**config.mk**
```make
export PLATFORM = asap7
export DESIGN_NAME = memory_read_responder
export DESIGN_NICKNAME = d
export VERILOG_FILES = /design/src/rtl/memory_read_responder_pkg.sv /design/src/rtl/memory_read_responder_bus_timeout_counter.sv /design/src/rtl/memory_read_responder.sv
export SDC_FILE = /design/constraint.sdc
export NUM_CORES = 1
export LEC_CHECK = 0
export BUFFER_PORTS_ARGS = -buffer_cell BUFx2_ASAP7_75t_R
export CAP_MARGIN = 10
export CORE_UTILIZATION = 55
export CORNER = WC
export DETAILED_ROUTE_END_ITERATION = 16
export PLACE_DENSITY = 0.9
export SETUP_SLACK_MARGIN = 50.0
export SYNTH_ARGS = -nofsm -noshare
export SYNTH_HDL_FRONTEND = slang
export SYNTH_SLANG_ARGS = --single-unit
```
**constraint.sdc**
```tcl
# times in ps, capacitances in fF
create_clock -name clock -period 1426 [get_ports clock]
set_clock_uncertainty 20 [all_clocks]
set_input_delay 142.6 -clock clock [delete_from_list [all_inputs] [get_ports clock]]
set_output_delay 142.6 -clock clock [all_outputs]
set_load 1 [all_outputs]
```
**src/rtl/memory_read_responder_pkg.sv**
```systemverilog
// Shared types, state encodings and helpers for memory_read_responder.
package memory_read_responder_pkg;

    localparam int unsigned XLEN    = 32;
    localparam int unsigned STATE_W = 2;

    typedef logic [XLEN-1:0]    regval_t;
    typedef logic [STATE_W-1:0] resp_state_t;

    localparam logic [1:0] ST_IDLE      = 2'd0;
    localparam logic [1:0] ST_REQUEST   = 2'd1;
    localparam logic [1:0] ST_WAIT_DATA = 2'd2;
    localparam logic [1:0] ST_RESPOND   = 2'd3;

    // Registered Avalon-MM read command
    typedef struct packed {
        logic    read;
        regval_t address;
    } avm_req_t;

    // Clear the low lsb bits so the result addresses a whole word
    function automatic regval_t word_align(input regval_t addr, input int unsigned lsb);
        regval_t mask;
        mask = ~((regval_t'(1) << lsb) - regval_t'(1));
        return addr & mask;
    endfunction

endpackage

```
**src/rtl/memory_read_responder_bus_timeout_counter.sv**
```systemverilog
// Counts cycles while count is high; expired rises after TIMEOUT_CYCLES counted cycles.
module bus_timeout_counter #(
    parameter int unsigned TIMEOUT_CYCLES = 255
) (
    input  logic clock,
    input  logic reset_n,
    input  logic clear,
    input  logic count,
    output logic expired
);

    localparam int unsigned CNT_W = $clog2(TIMEOUT_CYCLES + 1);

    logic [CNT_W-1:0] cnt;

    always_ff @(posedge clock or negedge reset_n) begin
        if (!reset_n) begin
            cnt     <= '0;
            expired <= 1'b0;
        end else if (clear) begin
            cnt     <= '0;
            expired <= 1'b0;
        end else if (count && !expired) begin
            cnt <= cnt + CNT_W'(1);
            if (cnt == CNT_W'(TIMEOUT_CYCLES - 1)) begin
                expired <= 1'b1;
            end
        end
    end

endmodule

```
**src/rtl/memory_read_responder.sv**
```systemverilog
// Turns level-held pipeline read requests into single Avalon-MM reads and holds the result.
// Optional read timeout with sticky bus_error: define MEMORY_READ_RESPONDER_TIMEOUT_EN.
module memory_read_responder
    import memory_read_responder_pkg::*;
#(
    parameter int unsigned TIMEOUT_CYCLES = 255,
    parameter int unsigned ADDR_LSB       = 2
) (
    input  logic    clock,
    input  logic    reset_n,
    input  logic    address_enable,
    input  regval_t address,
    output logic    data_valid,
    output regval_t data,
    input  logic    invalidate,
    input  regval_t invalidate_address,
    output logic    avm_read,
    output regval_t avm_address,
    input  logic    avm_waitrequest,
    input  logic    avm_readdatavalid,
    input  regval_t avm_readdata,
    output logic    bus_error
);

    resp_state_t state, state_nxt;
    regval_t     latched, latched_nxt;
    logic        stale, stale_nxt;
    avm_req_t    req, req_nxt;
    regval_t     data_q, data_nxt;
    logic        bus_error_q, bus_error_nxt;

    logic        same_word;
    logic        inv_match;
    logic        abandon;
    logic        timeout_hit;
    logic        done;
    regval_t     done_data;

    assign same_word = (word_align(address, ADDR_LSB) == word_align(latched, ADDR_LSB));
    assign inv_match = invalidate &&
                       (word_align(invalidate_address, ADDR_LSB) == word_align(latched, ADDR_LSB));
    // Requester no longer wants the in-flight word, or a store just overwrote it
    assign abandon   = !address_enable || !same_word || inv_match;

`ifdef MEMORY_READ_RESPONDER_TIMEOUT_EN
    bus_timeout_counter #(
        .TIMEOUT_CYCLES (TIMEOUT_CYCLES)
    ) u_timeout (
        .clock   (clock),
        .reset_n (reset_n),
        .clear   (state != ST_WAIT_DATA),
        .count   (state == ST_WAIT_DATA),
        .expired (timeout_hit)
    );
`else
    logic unused_timeout_cfg;
    assign unused_timeout_cfg = ^TIMEOUT_CYCLES;
    assign timeout_hit        = 1'b0;
`endif

    // State and registered outputs
    always_ff @(posedge clock or negedge reset_n) begin
        if (!reset_n) begin
            state       <= ST_IDLE;
            latched     <= '0;
            stale       <= 1'b0;
            req         <= '0;
            data_q      <= '0;
            bus_error_q <= 1'b0;
        end else begin
            state       <= state_nxt;
            latched     <= latched_nxt;
            stale       <= stale_nxt;
            req         <= req_nxt;
            data_q      <= data_nxt;
            bus_error_q <= bus_error_nxt;
        end
    end

    // Next-state and next-output logic
    always_comb begin
        state_nxt     = state;
        latched_nxt   = latched;
        stale_nxt     = stale;
        req_nxt       = req;
        data_nxt      = data_q;
        bus_error_nxt = bus_error_q;
        done          = 1'b0;
        done_data     = '0;

        case (state)
            ST_IDLE: begin
                if (address_enable) begin
                    latched_nxt     = address;
                    req_nxt.read    = 1'b1;
                    req_nxt.address = word_align(address, ADDR_LSB);
                    state_nxt       = ST_REQUEST;
                end
            end
            ST_REQUEST: begin
                if (abandon) begin
                    stale_nxt = 1'b1;
                end
                if (!avm_waitrequest) begin
                    req_nxt.read = 1'b0;
                    state_nxt    = ST_WAIT_DATA;
                    if (avm_readdatavalid) begin
                        done      = 1'b1;
                        done_data = avm_readdata;
                    end
                end
            end
            ST_WAIT_DATA: begin
                if (abandon) begin
                    stale_nxt = 1'b1;
                end
                if (avm_readdatavalid) begin
                    done      = 1'b1;
                    done_data = avm_readdata;
                end else if (timeout_hit) begin
                    done          = 1'b1;
                    done_data     = '0;
                    bus_error_nxt = 1'b1;
                end
            end
            ST_RESPOND: begin
                if (inv_match || !address_enable) begin
                    state_nxt = ST_IDLE;
                end else if (!same_word) begin
                    latched_nxt     = address;
                    req_nxt.read    = 1'b1;
                    req_nxt.address = word_align(address, ADDR_LSB);
                    state_nxt       = ST_REQUEST;
                end
            end
            default: begin
                state_nxt = ST_IDLE;
            end
        endcase

        // Completed transaction: deliver, or drop and let IDLE refetch next cycle
        if (done) begin
            if (stale || abandon) begin
                stale_nxt = 1'b0;
                state_nxt = ST_IDLE;
            end else begin
                data_nxt  = done_data;
                state_nxt = ST_RESPOND;
            end
        end
    end

    assign data_valid  = (state == ST_RESPOND) && address_enable && same_word && !stale;
    assign data        = data_q;
    assign avm_read    = req.read;
    assign avm_address = req.address;
`ifdef MEMORY_READ_RESPONDER_TIMEOUT_EN
    assign bus_error   = bus_error_q;
`else
    assign bus_error   = 1'b0;
`endif

endmodule

```
==> impl_results.md, run 1 <==
* Die area at 151 sq um
* Complex-gate fraction of the synthesized area at 15.1%
* Hold Vio Cnt, Final at 0
* XOR/XNOR Fraction of Synth Area at 14.9%
* Non-filler instance count after layout at 702
* Area Overhead vs Synth at 27.7%
* Outcome: complete, no violations
* Crit path DAT at 801 ps
* Multi-input gate area at 27.4 sq um
* CP peak stage delay at 132 ps
* Wire length per cell at 1.78 microns
* Initial Util at 56.8%
* Routed vias at 4,243
* Detailed placement HPWL at 1010 microns
* Largest family of logic cells by synthesized area: simple AND/OR/NAND/NOR gates
* Number of max-cap violations at 0
* Syn. warnings at 1
* RSZ-0062 raised after global routing: false
* Max clock buf depth at 2
* Worst path cell trace: AO22x1, OR4x1, OR5x1, OA31x2, AO32x2, BUFx2, NOR2x1, AO21x2
* Num CTS Buffers at 9
* DR WL M3 at 593 microns
* PortBufs at 161
* Yosys cell types at 31
* Routed wl M4 at 193 microns
* Max Clk Rate at 1.33 GHz
* # fillers at 523
* Worst-path fanout max at 39
* Clock slew at reported path FFs at 52 ps
* Total wire length at 1250 microns
* DRC at 0
* Post-CTS Setup Inserts at 0
* Kind of cell adding the most delay to the critical path: compound AO/OA/AOI/OAI gates
* Vias in the first global route at 4,212
* Kind of end point of the critical path: register
* # hold bufs at CTS at 0
* Register area share after synthesis at 42.9%
* IO Pins at 169
* Commonest non-fill, non-tap cells in the layout: BUFx2, INVx1, DFFASRHQNx1, TIEHIx1, NOR2x1
* VDD IR max at 1.02 mV
* Detail Route Antenna Nets at 0
* Fin nets at 725
* TritonCTS clock tree: done
* Max_slew headroom at 17.0%
* Register area at 25.0 sq um
* Number of synthesized register bits at 66
* Row count at 37
* CTS HTree Levels at 3
* Synth top area share at 42.9%
* First-pass GRT wire length at 1980 microns
* Syn Area/Cell at 0.146 sq um
* Required @ worst endpoint at 1474 ps
* Die Y-Extent at 12.3 microns
* TritonRoute pass-1 iters at 4
* Die Wd at 12.3 microns
* Hold Path Class: primary input to register
* Slew @ Worst Pin at 266 ps
* Clock latency at the later pin of the worst-skew pair at 97 ps
* M2 WL at 387 microns
* Final-report setup violation count at 0
* Final Max Slew Viols at 0
* Adder-Cell Fraction of Synth Area at 0%
* Largest net degree at the start of global routing at 66
* Synth top area cells: DFFASRHQNx1, NOR2x1, AO21x2, XOR2x1, INVx1
* Crit path launch type: register
* Commonest non-fill, non-tap cell in the layout: BUFx2
* Core Footprint at 102 sq um
* Clk sinks at 66
* Mapped Cells at 400
* Leak at 729 nW
* Placed Cells at 686
* Fraction of layout cells with a size suffix above 1 at 42.5%
* Fin crit period at 753 ps
* Worst path slowest cell: BUFx2
* Gates resized, CTS repair at 0
* Initial DRC Count at 77
* Simple-Gate Fraction of Synth Area at 16.9%
* Total GRT Usage at 10.3%
* Synth Cell Area at 58.3 sq um
* Clk Tree Root Cell: BUFx2
* Vias per cell at 6.04
* Overflow after GRT at 0
* Biggest area consumer among synthesized cells: DFFASRHQNx1
* Post-route clock period utilization at 52.8%
* PwrDens at 2630 nW/um^2
* Crit Path Category: register to register
* CP Buf/Inv Count at 1
* GP Congestion at 0.558
* # diodes at 0
* Post-route setup TNS at 0 ps
-- power breakdown --
| part | switching, mW | internal [mW] | leakage (nW) |
|---|---|---|---|
| clock network | 0.0153 | 0.0156 | 29.7 |
| registers | 0.0192 | 0.0556 | 179 |
| logic | 0.0351 | 0.0542 | 520 |
-- metal layers --
| layer | track usage, % | part of all wire [%] | up-vias |
|---|---|---|---|
| M1 | - | - | 1602 |
| M2 | 20.9 | 31 | 2219 |
| M3 | 20.3 | 48 | 338 |
| M4 | 4.84 | 15 | 84 |
| M5 | 4.62 | 5.9 | 0 |
| M6 | 0 | 0 | 0 |
| M7 | 0 | 0 | - |
-- final timing paths --
kind / startpoint / end / slack, ps / cells past startpoint
max reg2reg: latched[20]$_DFFE_PN0P_ / latched[2]$_DFFE_PN0P_ / 673 / 8
max in group asynchronous: reset_n / data[31]$_DFFE_PN0P_ / 1160 / 2
min: avm_readdata[13] / data[13]$_DFFE_PN0P_ / 47 / 2
max: latched[20]$_DFFE_PN0P_ / latched[2]$_DFFE_PN0P_ / 673 / 8
min reg2reg: stale$_DFF_PN0_ / stale$_DFF_PN0_ / 92 / 2
min in group asynchronous: reset_n / data[19]$_DFFE_PN0P_ / 53 / 1
-- synth_stat cells (all sizes together) --
master     number
INV            70
NOR2           65
AND2            9
BUF            19
AOI22           1
AND4            9
OAI22           3
OR4             8
TIELO           1
NAND2           9
XOR2           30
DFFASRHQN      66
TIEHI           1
AND3            2
AO221           2
XNOR2          22
OR5             1
OR3             3
OA31            1
AO22            4
OAI21           1
AND5            1
AOI21           1
AO21           68
AO32            3
-- cells by family after synthesis --
kind of cell	after synthesis
compound gates	84
xor+xnor	52
buf+inv	89
flops	66
other cells	2
simple gates	107
-- sequential cells by signal, summed over array words and instances, names as in the netlist --
register,cells
avm_read,1
data,32
latched,30
stale,1
state,2
-- final cells by class --
cell class | count | share of cell area [%]
Clock inverter | 2 | 0.235
Multi-Input combinational cell | 243 | 36.8
Tie cell | 69 | 4.06
Timing Repair Buffer | 164 | 16.2
Sequential cell | 66 | 33.6
Inverter | 70 | 4.12
Tap cell | 74 | 2.90
Clock buffer | 14 | 2.14
-- through the flow --
stage | hold WS (ps) | setup WS [ps] | power [mW] | area, sq um | utilization (%)
global placement | 90.7 | 657 | 0.164 | 72.6 | 70.9
global route | 34.0 | 654 | 0.203 | 74.4 | 72.6
detailed placement | 91.7 | 647 | 0.166 | 72.6 | 70.9
CTS | 42.3 | 679 | 0.196 | 74.4 | 72.6
floorplan | 86.7 | 852 | 0.148 | 61.2 | -
finish | 47.4 | 673 | 0.196 | 74.4 | 72.6
No activity file was read; power rests on OpenSTA's default activity.
==> inputs of run 2 (changes only) <==
- CORE_UTILIZATION: 55 -> 51
- PLACE_DENSITY: 0.9 -> 0.85
- clock period: 1426 -> 770 ps (I/O delays scaled with it)
==> impl_results.md, run 2 (synthesis results as in run 1) <==
* Overflow after GRT at 0 (unchanged)
* Die area at 161 sq um (was 151 sq um)
* Number of max-cap violations at 0 (unchanged)
* FF-to-FF path depth at 8 (unchanged)
* Fraction of layout cells with a size suffix above 1 at 45.6% (was 42.5%)
* Worst r2r src: latched[20]$_DFFE_PN0P_ (unchanged)
* Core Footprint at 112 sq um (was 102 sq um)
* Num CTS Buffers at 9 (unchanged)
* TritonCTS clock tree: done (unchanged)
* M2 WL at 438 microns (was 387 microns)
* Crit path DAT at 705 ps (was 801 ps)
* Clock latency at the later pin of the worst-skew pair at 88 ps (was 97 ps)
* Row count at 39 (was 37)
* # diodes at 0 (unchanged)
* Total power at 356 uW (was 196 uW)
* Post-CTS Setup Inserts at 0 (unchanged)
* Hold Path Class: primary input to async pin (was primary input to register)
* Required @ worst endpoint at 808 ps (was 1474 ps)
* Max clock buf depth at 2 (unchanged)
* Clock slew at reported path FFs at 31 ps (was 52 ps)
* Crit Path Category: register to register (unchanged)
* Gates resized, CTS repair at 0 (unchanged)
* # fillers at 559 (was 523)
* Outcome: complete, no violations (unchanged)
* Commonest non-fill, non-tap cells in the layout: BUFx2, INVx1, DFFASRHQNx1, TIEHIx1, NOR2x1 (unchanged)
* Routed wl M4 at 171 microns (was 193 microns)
* Max_slew headroom at 28.2% (was 17.0%)
* TritonRoute pass-1 iters at 4 (unchanged)
* Worst path cell trace: AO22x1, OR4x1, OR5x1, OA31x2, AO32x2, BUFx2, NOR2x1, AO21x2 (unchanged)
* Detail Route Antenna Nets at 0 (unchanged)
* Commonest non-fill, non-tap cell in the layout: BUFx2 (unchanged)
* Clk Tree Root Cell: BUFx4 (was BUFx2)
* Vias in the first global route at 4,291 (was 4,212)
* Vias per cell at 6.03 (was 6.04)
* Kind of cell adding the most delay to the critical path: compound AO/OA/AOI/OAI gates (unchanged)
* Largest net degree at the start of global routing at 65 (was 66)
* Die Y-Extent at 12.7 microns (was 12.3 microns)
* PwrDens at 4630 nW/um^2 (was 2630 nW/um^2)
* Max reg flops at 32 (unchanged)
* Hold Vio Cnt, Final at 0 (unchanged)
* Kind of end point of the critical path: register (unchanged)
* Worst path slowest cell: DFFASRHQNx1 (was BUFx2)
* Initial Util at 52.0% (was 56.8%)
* Total GRT Usage at 9.66% (was 10.3%)
* Slew @ Worst Pin at 230 ps (was 266 ps)
* Worst-path fanout max at 15 (was 39)
* Wire length per cell at 1.74 microns (was 1.78 microns)
* Routed vias at 4,471 (was 4,243)
* Leak at 761 nW (was 729 nW)
* Reg-to-Reg End: latched[28]$_DFFE_PN0P_ (was latched[2]$_DFFE_PN0P_)
* GP Congestion at 0.598 (was 0.558)
* Clk sinks at 66 (unchanged)
* Post-route clock period utilization at 86.5% (was 52.8%)
* DR WL M3 at 611 microns (was 593 microns)
* Area Overhead vs Synth at 32.0% (was 27.7%)
* Final-report setup violation count at 0 (unchanged)
* Initial DRC Count at 85 (was 77)
* Max Clk Rate at 1.50 GHz (was 1.33 GHz)
* Total wire length at 1290 microns (was 1250 microns)
* Flop2flop setup slack at 104 ps (was 673 ps)
* Crit path launch type: register (unchanged)
* Final Max Slew Viols at 0 (unchanged)
* PortBufs at 161 (unchanged)
* Top layer in use: M5 (unchanged)
* DRC at 0 (unchanged)
* Die Wd at 12.7 microns (was 12.3 microns)
* VDD IR max at 1.83 mV (was 1.02 mV)
* Post-route setup TNS at 0 ps (unchanged)
* RSZ-0062 raised after global routing: false (unchanged)
* CP Buf/Inv Count at 1 (unchanged)
* IO Pins at 169 (unchanged)
* First-pass GRT wire length at 2020 microns (was 1980 microns)
* Fin crit period at 666 ps (was 753 ps)
* Detailed placement HPWL at 1000 microns (was 1010 microns)
* CP peak stage delay at 127 ps (was 132 ps)
* Fin nets at 762 (was 725)
* CTS HTree Levels at 3 (unchanged)
## run 2: cell types whose count changed in the layout (fill, tap and decap cells not counted)
cell    delta
BUFx2     +31
BUFx4      +9
BUFx10     -2
BUFx6f     +2
BUFx8      -2
INVx4      -2
BUFx5      -1
## run 2: timing repair
item / in CTS / in global routing
endpoints found under the hold margin: 21 / 15
endpoints found under the setup margin: 0 / 0
hold buffers: 21 / 15
## run 2: metal layers
layer  GRT usage [%]  vias to the layer above
M7                 0                        -
M6                 0                        0
M5              3.57                        0
M4              4.98                       80
M3              18.7                      347
M2              20.5                     2373
M1                 -                     1671
## run 2: worst register-to-register path, stage delays in order, from the launching register on
cell and delay [ps]:
DFFASRHQNx1 127, AO22x1 57, OR4x1 62, OR5x1 82, OA31x2 51, AO32x2 97, BUFx2 86, NOR2x1 26
AO21x2 28
## run 2: how the worst max path moves through the flow
stage,startpoint,endpoint,depth (start not counted)
floorplan,latched[20]$_DFFE_PN0P_,latched[18]$_DFFE_PN0P_,9
global placement,latched[20]$_DFFE_PN0P_,latched[30]$_DFFE_PN0P_,8
global route,latched[20]$_DFFE_PN0P_,latched[28]$_DFFE_PN0P_,8
detailed placement,latched[20]$_DFFE_PN0P_,latched[22]$_DFFE_PN0P_,8
CTS,latched[20]$_DFFE_PN0P_,latched[22]$_DFFE_PN0P_,8
finish,latched[20]$_DFFE_PN0P_,latched[28]$_DFFE_PN0P_,8
## run 2: final cells by class
cell class                      instances  area, sq um  area share (%)
Tie cell                               69         3.02            3.92
Inverter                               70         3.06            3.98
Timing Repair Buffer                  201         14.8            19.3
Tap cell                               78         2.27            2.96
Clock buffer                           14         1.39            1.80
Sequential cell                        66         25.0            32.5
Multi-Input combinational cell        243         27.4            35.6
## run 2: power breakdown
part	total, mW	internal [mW]	switching [mW]
clock network	0.0482	0.0237	0.0245
registers	0.139	0.104	0.0350
logic	0.169	0.102	0.0662
## run 2: metrics by stage
stage | hold slack (ps) | cells | worst slack (ps) | cell area, sq um | utilization (%)
after floorplan | 28.8 | 467 | 210 | 61.2 | -
after global placement | 90.9 | 691 | 123 | 72.9 | 65.1
after detailed placement | 92.5 | 691 | 115 | 72.9 | 65.1
after CTS | 0.235 | 726 | 109 | 75.8 | 67.7
after global routing | -0.250 | 741 | 87.3 | 76.9 | 68.7
final | 4.18 | 741 | 104 | 76.9 | 68.7
==> inputs of run 3 (changes only) <==
- ABC_CLOCK_PERIOD_IN_PS: default -> 770
- PLACE_DENSITY: 0.85 -> 0.9
==> impl_results.md, run 3 (synthesis results as in run 1) <==
* VDD IR max at 1.80 mV (was 1.83 mV)
* Clock slew at reported path FFs at 32 ps (was 31 ps)
* Detailed placement HPWL at 999 microns (was 1000 microns)
* First-pass GRT wire length at 2050 microns (was 2020 microns)
* FF-to-FF path depth at 8 (unchanged)
* PortBufs at 161 (unchanged)
* Area Overhead vs Synth at 34.8% (was 32.0%)
* # fillers at 516 (was 559)
* Fin crit period at 643 ps (was 666 ps)
* Initial Util at 52.0% (unchanged)
* Clk sinks at 66 (unchanged)
* Max reg flops at 32 (unchanged)
* Kind of end point of the critical path: register (unchanged)
* RSZ-0062 raised after global routing: false (unchanged)
* Routed vias at 4,505 (was 4,471)
* Crit path launch type: register (unchanged)
* Row count at 39 (unchanged)
* Crit Path Category: register to register (unchanged)
* Largest net degree at the start of global routing at 66 (was 65)
* Final Max Slew Viols at 0 (unchanged)
* Post-route setup TNS at 0 ps (unchanged)
* Leak at 783 nW (was 761 nW)
* Max_slew headroom at 37.7% (was 28.2%)
* Number of max-cap violations at 0 (unchanged)
* Outcome: complete, no violations (unchanged)
* Total wire length at 1320 microns (was 1290 microns)
* DR WL M3 at 625 microns (was 611 microns)
* Final-report setup violation count at 0 (unchanged)
* Max clock buf depth at 2 (unchanged)
* Detail Route Antenna Nets at 0 (unchanged)
* Final WS setup at 127 ps (was 104 ps)
* DRC at 0 (unchanged)
* Total GRT Usage at 9.79% (was 9.66%)
* Core Util, Final at 70.1% (was 68.7%)
* Max Clk Rate at 1.56 GHz (was 1.50 GHz)
* Top layer in use: M5 (unchanged)
* M2 WL at 455 microns (was 438 microns)
* Die Wd at 12.7 microns (unchanged)
* Post-route clock period utilization at 83.4% (was 86.5%)
* Fraction of layout cells with a size suffix above 1 at 47.1% (was 45.6%)
* Clock latency at the later pin of the worst-skew pair at 89 ps (was 88 ps)
* GP Congestion at 0.575 (was 0.598)
* Routed wl M4 at 172 microns (was 171 microns)
* Fin nets at 779 (was 762)
* Hold slack at 6.88 ps (was 4.18 ps)
* Hold Vio Cnt, Final at 0 (unchanged)
* Worst-path fanout max at 60 (was 15)
* Hold-critical path depth at 2
* CTS HTree Levels at 3 (unchanged)
* Num CTS Buffers at 9 (unchanged)
* # diodes at 0 (unchanged)
* Slew @ Worst Pin at 199 ps (was 230 ps)
* Required @ worst endpoint at 810 ps (was 808 ps)
* Total power at 368 uW (was 356 uW)
* Die Y-Extent at 12.7 microns (unchanged)
* Initial DRC Count at 138 (was 85)
* Wire length per cell at 1.74 microns (about the same)
* PwrDens at 4680 nW/um^2 (was 4630 nW/um^2)
* Clk Tree Root Cell: BUFx4 (unchanged)
* Commonest non-fill, non-tap cell in the layout: BUFx2 (unchanged)
* Vias per cell at 5.93 (was 6.03)
* Commonest non-fill, non-tap cells in the layout: BUFx2, INVx1, DFFASRHQNx1, TIEHIx1, NOR2x1 (unchanged)
* TritonCTS clock tree: done (unchanged)
* Overflow after GRT at 0 (unchanged)
* IO Pins at 169 (unchanged)
* Vias in the first global route at 4,285 (was 4,291)
* Gates resized, CTS repair at 0 (unchanged)
* Hold Path Class: primary input to register (was primary input to async pin)
* Crit path DAT at 682 ps (was 705 ps)
* Dpl ws at 141 ps (was 115 ps)
* TritonRoute pass-1 iters at 4 (unchanged)
* Die area at 161 sq um (unchanged)
* Core Footprint at 112 sq um (unchanged)
[run 3: timing repair]
item / 4_1_cts / 5_1_grt
hold buffers: 26 / 28
hold endpoints to repair: 29 / 28
setup buffers: 0 / 0
[run 3: critical path: stages (launching register included)]
cell         delay [ps]
DFFASRHQNx1         127
AO22x1               56
OR4x1                59
OR5x1                82
OA31x2               50
AO32x2               57
BUFx5                82
NOR2x1               27
AO21x2               32
[run 3: power breakdown]
part	total [mW]	internal, mW	switching [mW]
clock	0.0591	0.0324	0.0267
sequential	0.139	0.104	0.0349
combinational	0.170	0.103	0.0666
[run 3: per-stage QoR]
stage,instance area (sq um),std cells
finish,78.6,760
global route,78.6,760
CTS,76.5,732
detailed placement,72.8,690
global placement,72.8,690
floorplan,61.2,467
[run 3: final timing paths]
path / slack, ps / endpoint / start
setup / recovery: 127 / latched[12]$_DFFE_PN0P_ / latched[20]$_DFFE_PN0P_
hold / removal: 7 / latched[13]$_DFFE_PN0P_ / address[13]
setup reg to reg: 127 / latched[12]$_DFFE_PN0P_ / latched[20]$_DFFE_PN0P_
hold reg to reg: 93 / data[4]$_DFFE_PN0P_ / data[4]$_DFFE_PN0P_
max in group asynchronous: 530 / latched[26]$_DFFE_PN0P_ / reset_n
min in group asynchronous: 20 / data[25]$_DFFE_PN0P_ / reset_n
[run 3: cell type report]
type	count	area (sq um)	area share (%)
multi-input combinational	243	27.4	34.8
sequential	66	25.0	31.8
timing repair buffer	218	16.0	20.4
inverter	70	3.06	3.90
tie	69	3.02	3.84
tap	78	2.27	2.90
clock buffer	15	1.76	2.25
clock inverter	1	0.0729	0.0928
[run 3: per-layer routing]
layer / global-route usage [%] / vias to the layer above
M6: 0 / 0
M1: - / 1705
M7: 0 / -
M4: 4.79 / 78
M2: 20.9 / 2361
M5: 3.68 / 0
M3: 19.0 / 361
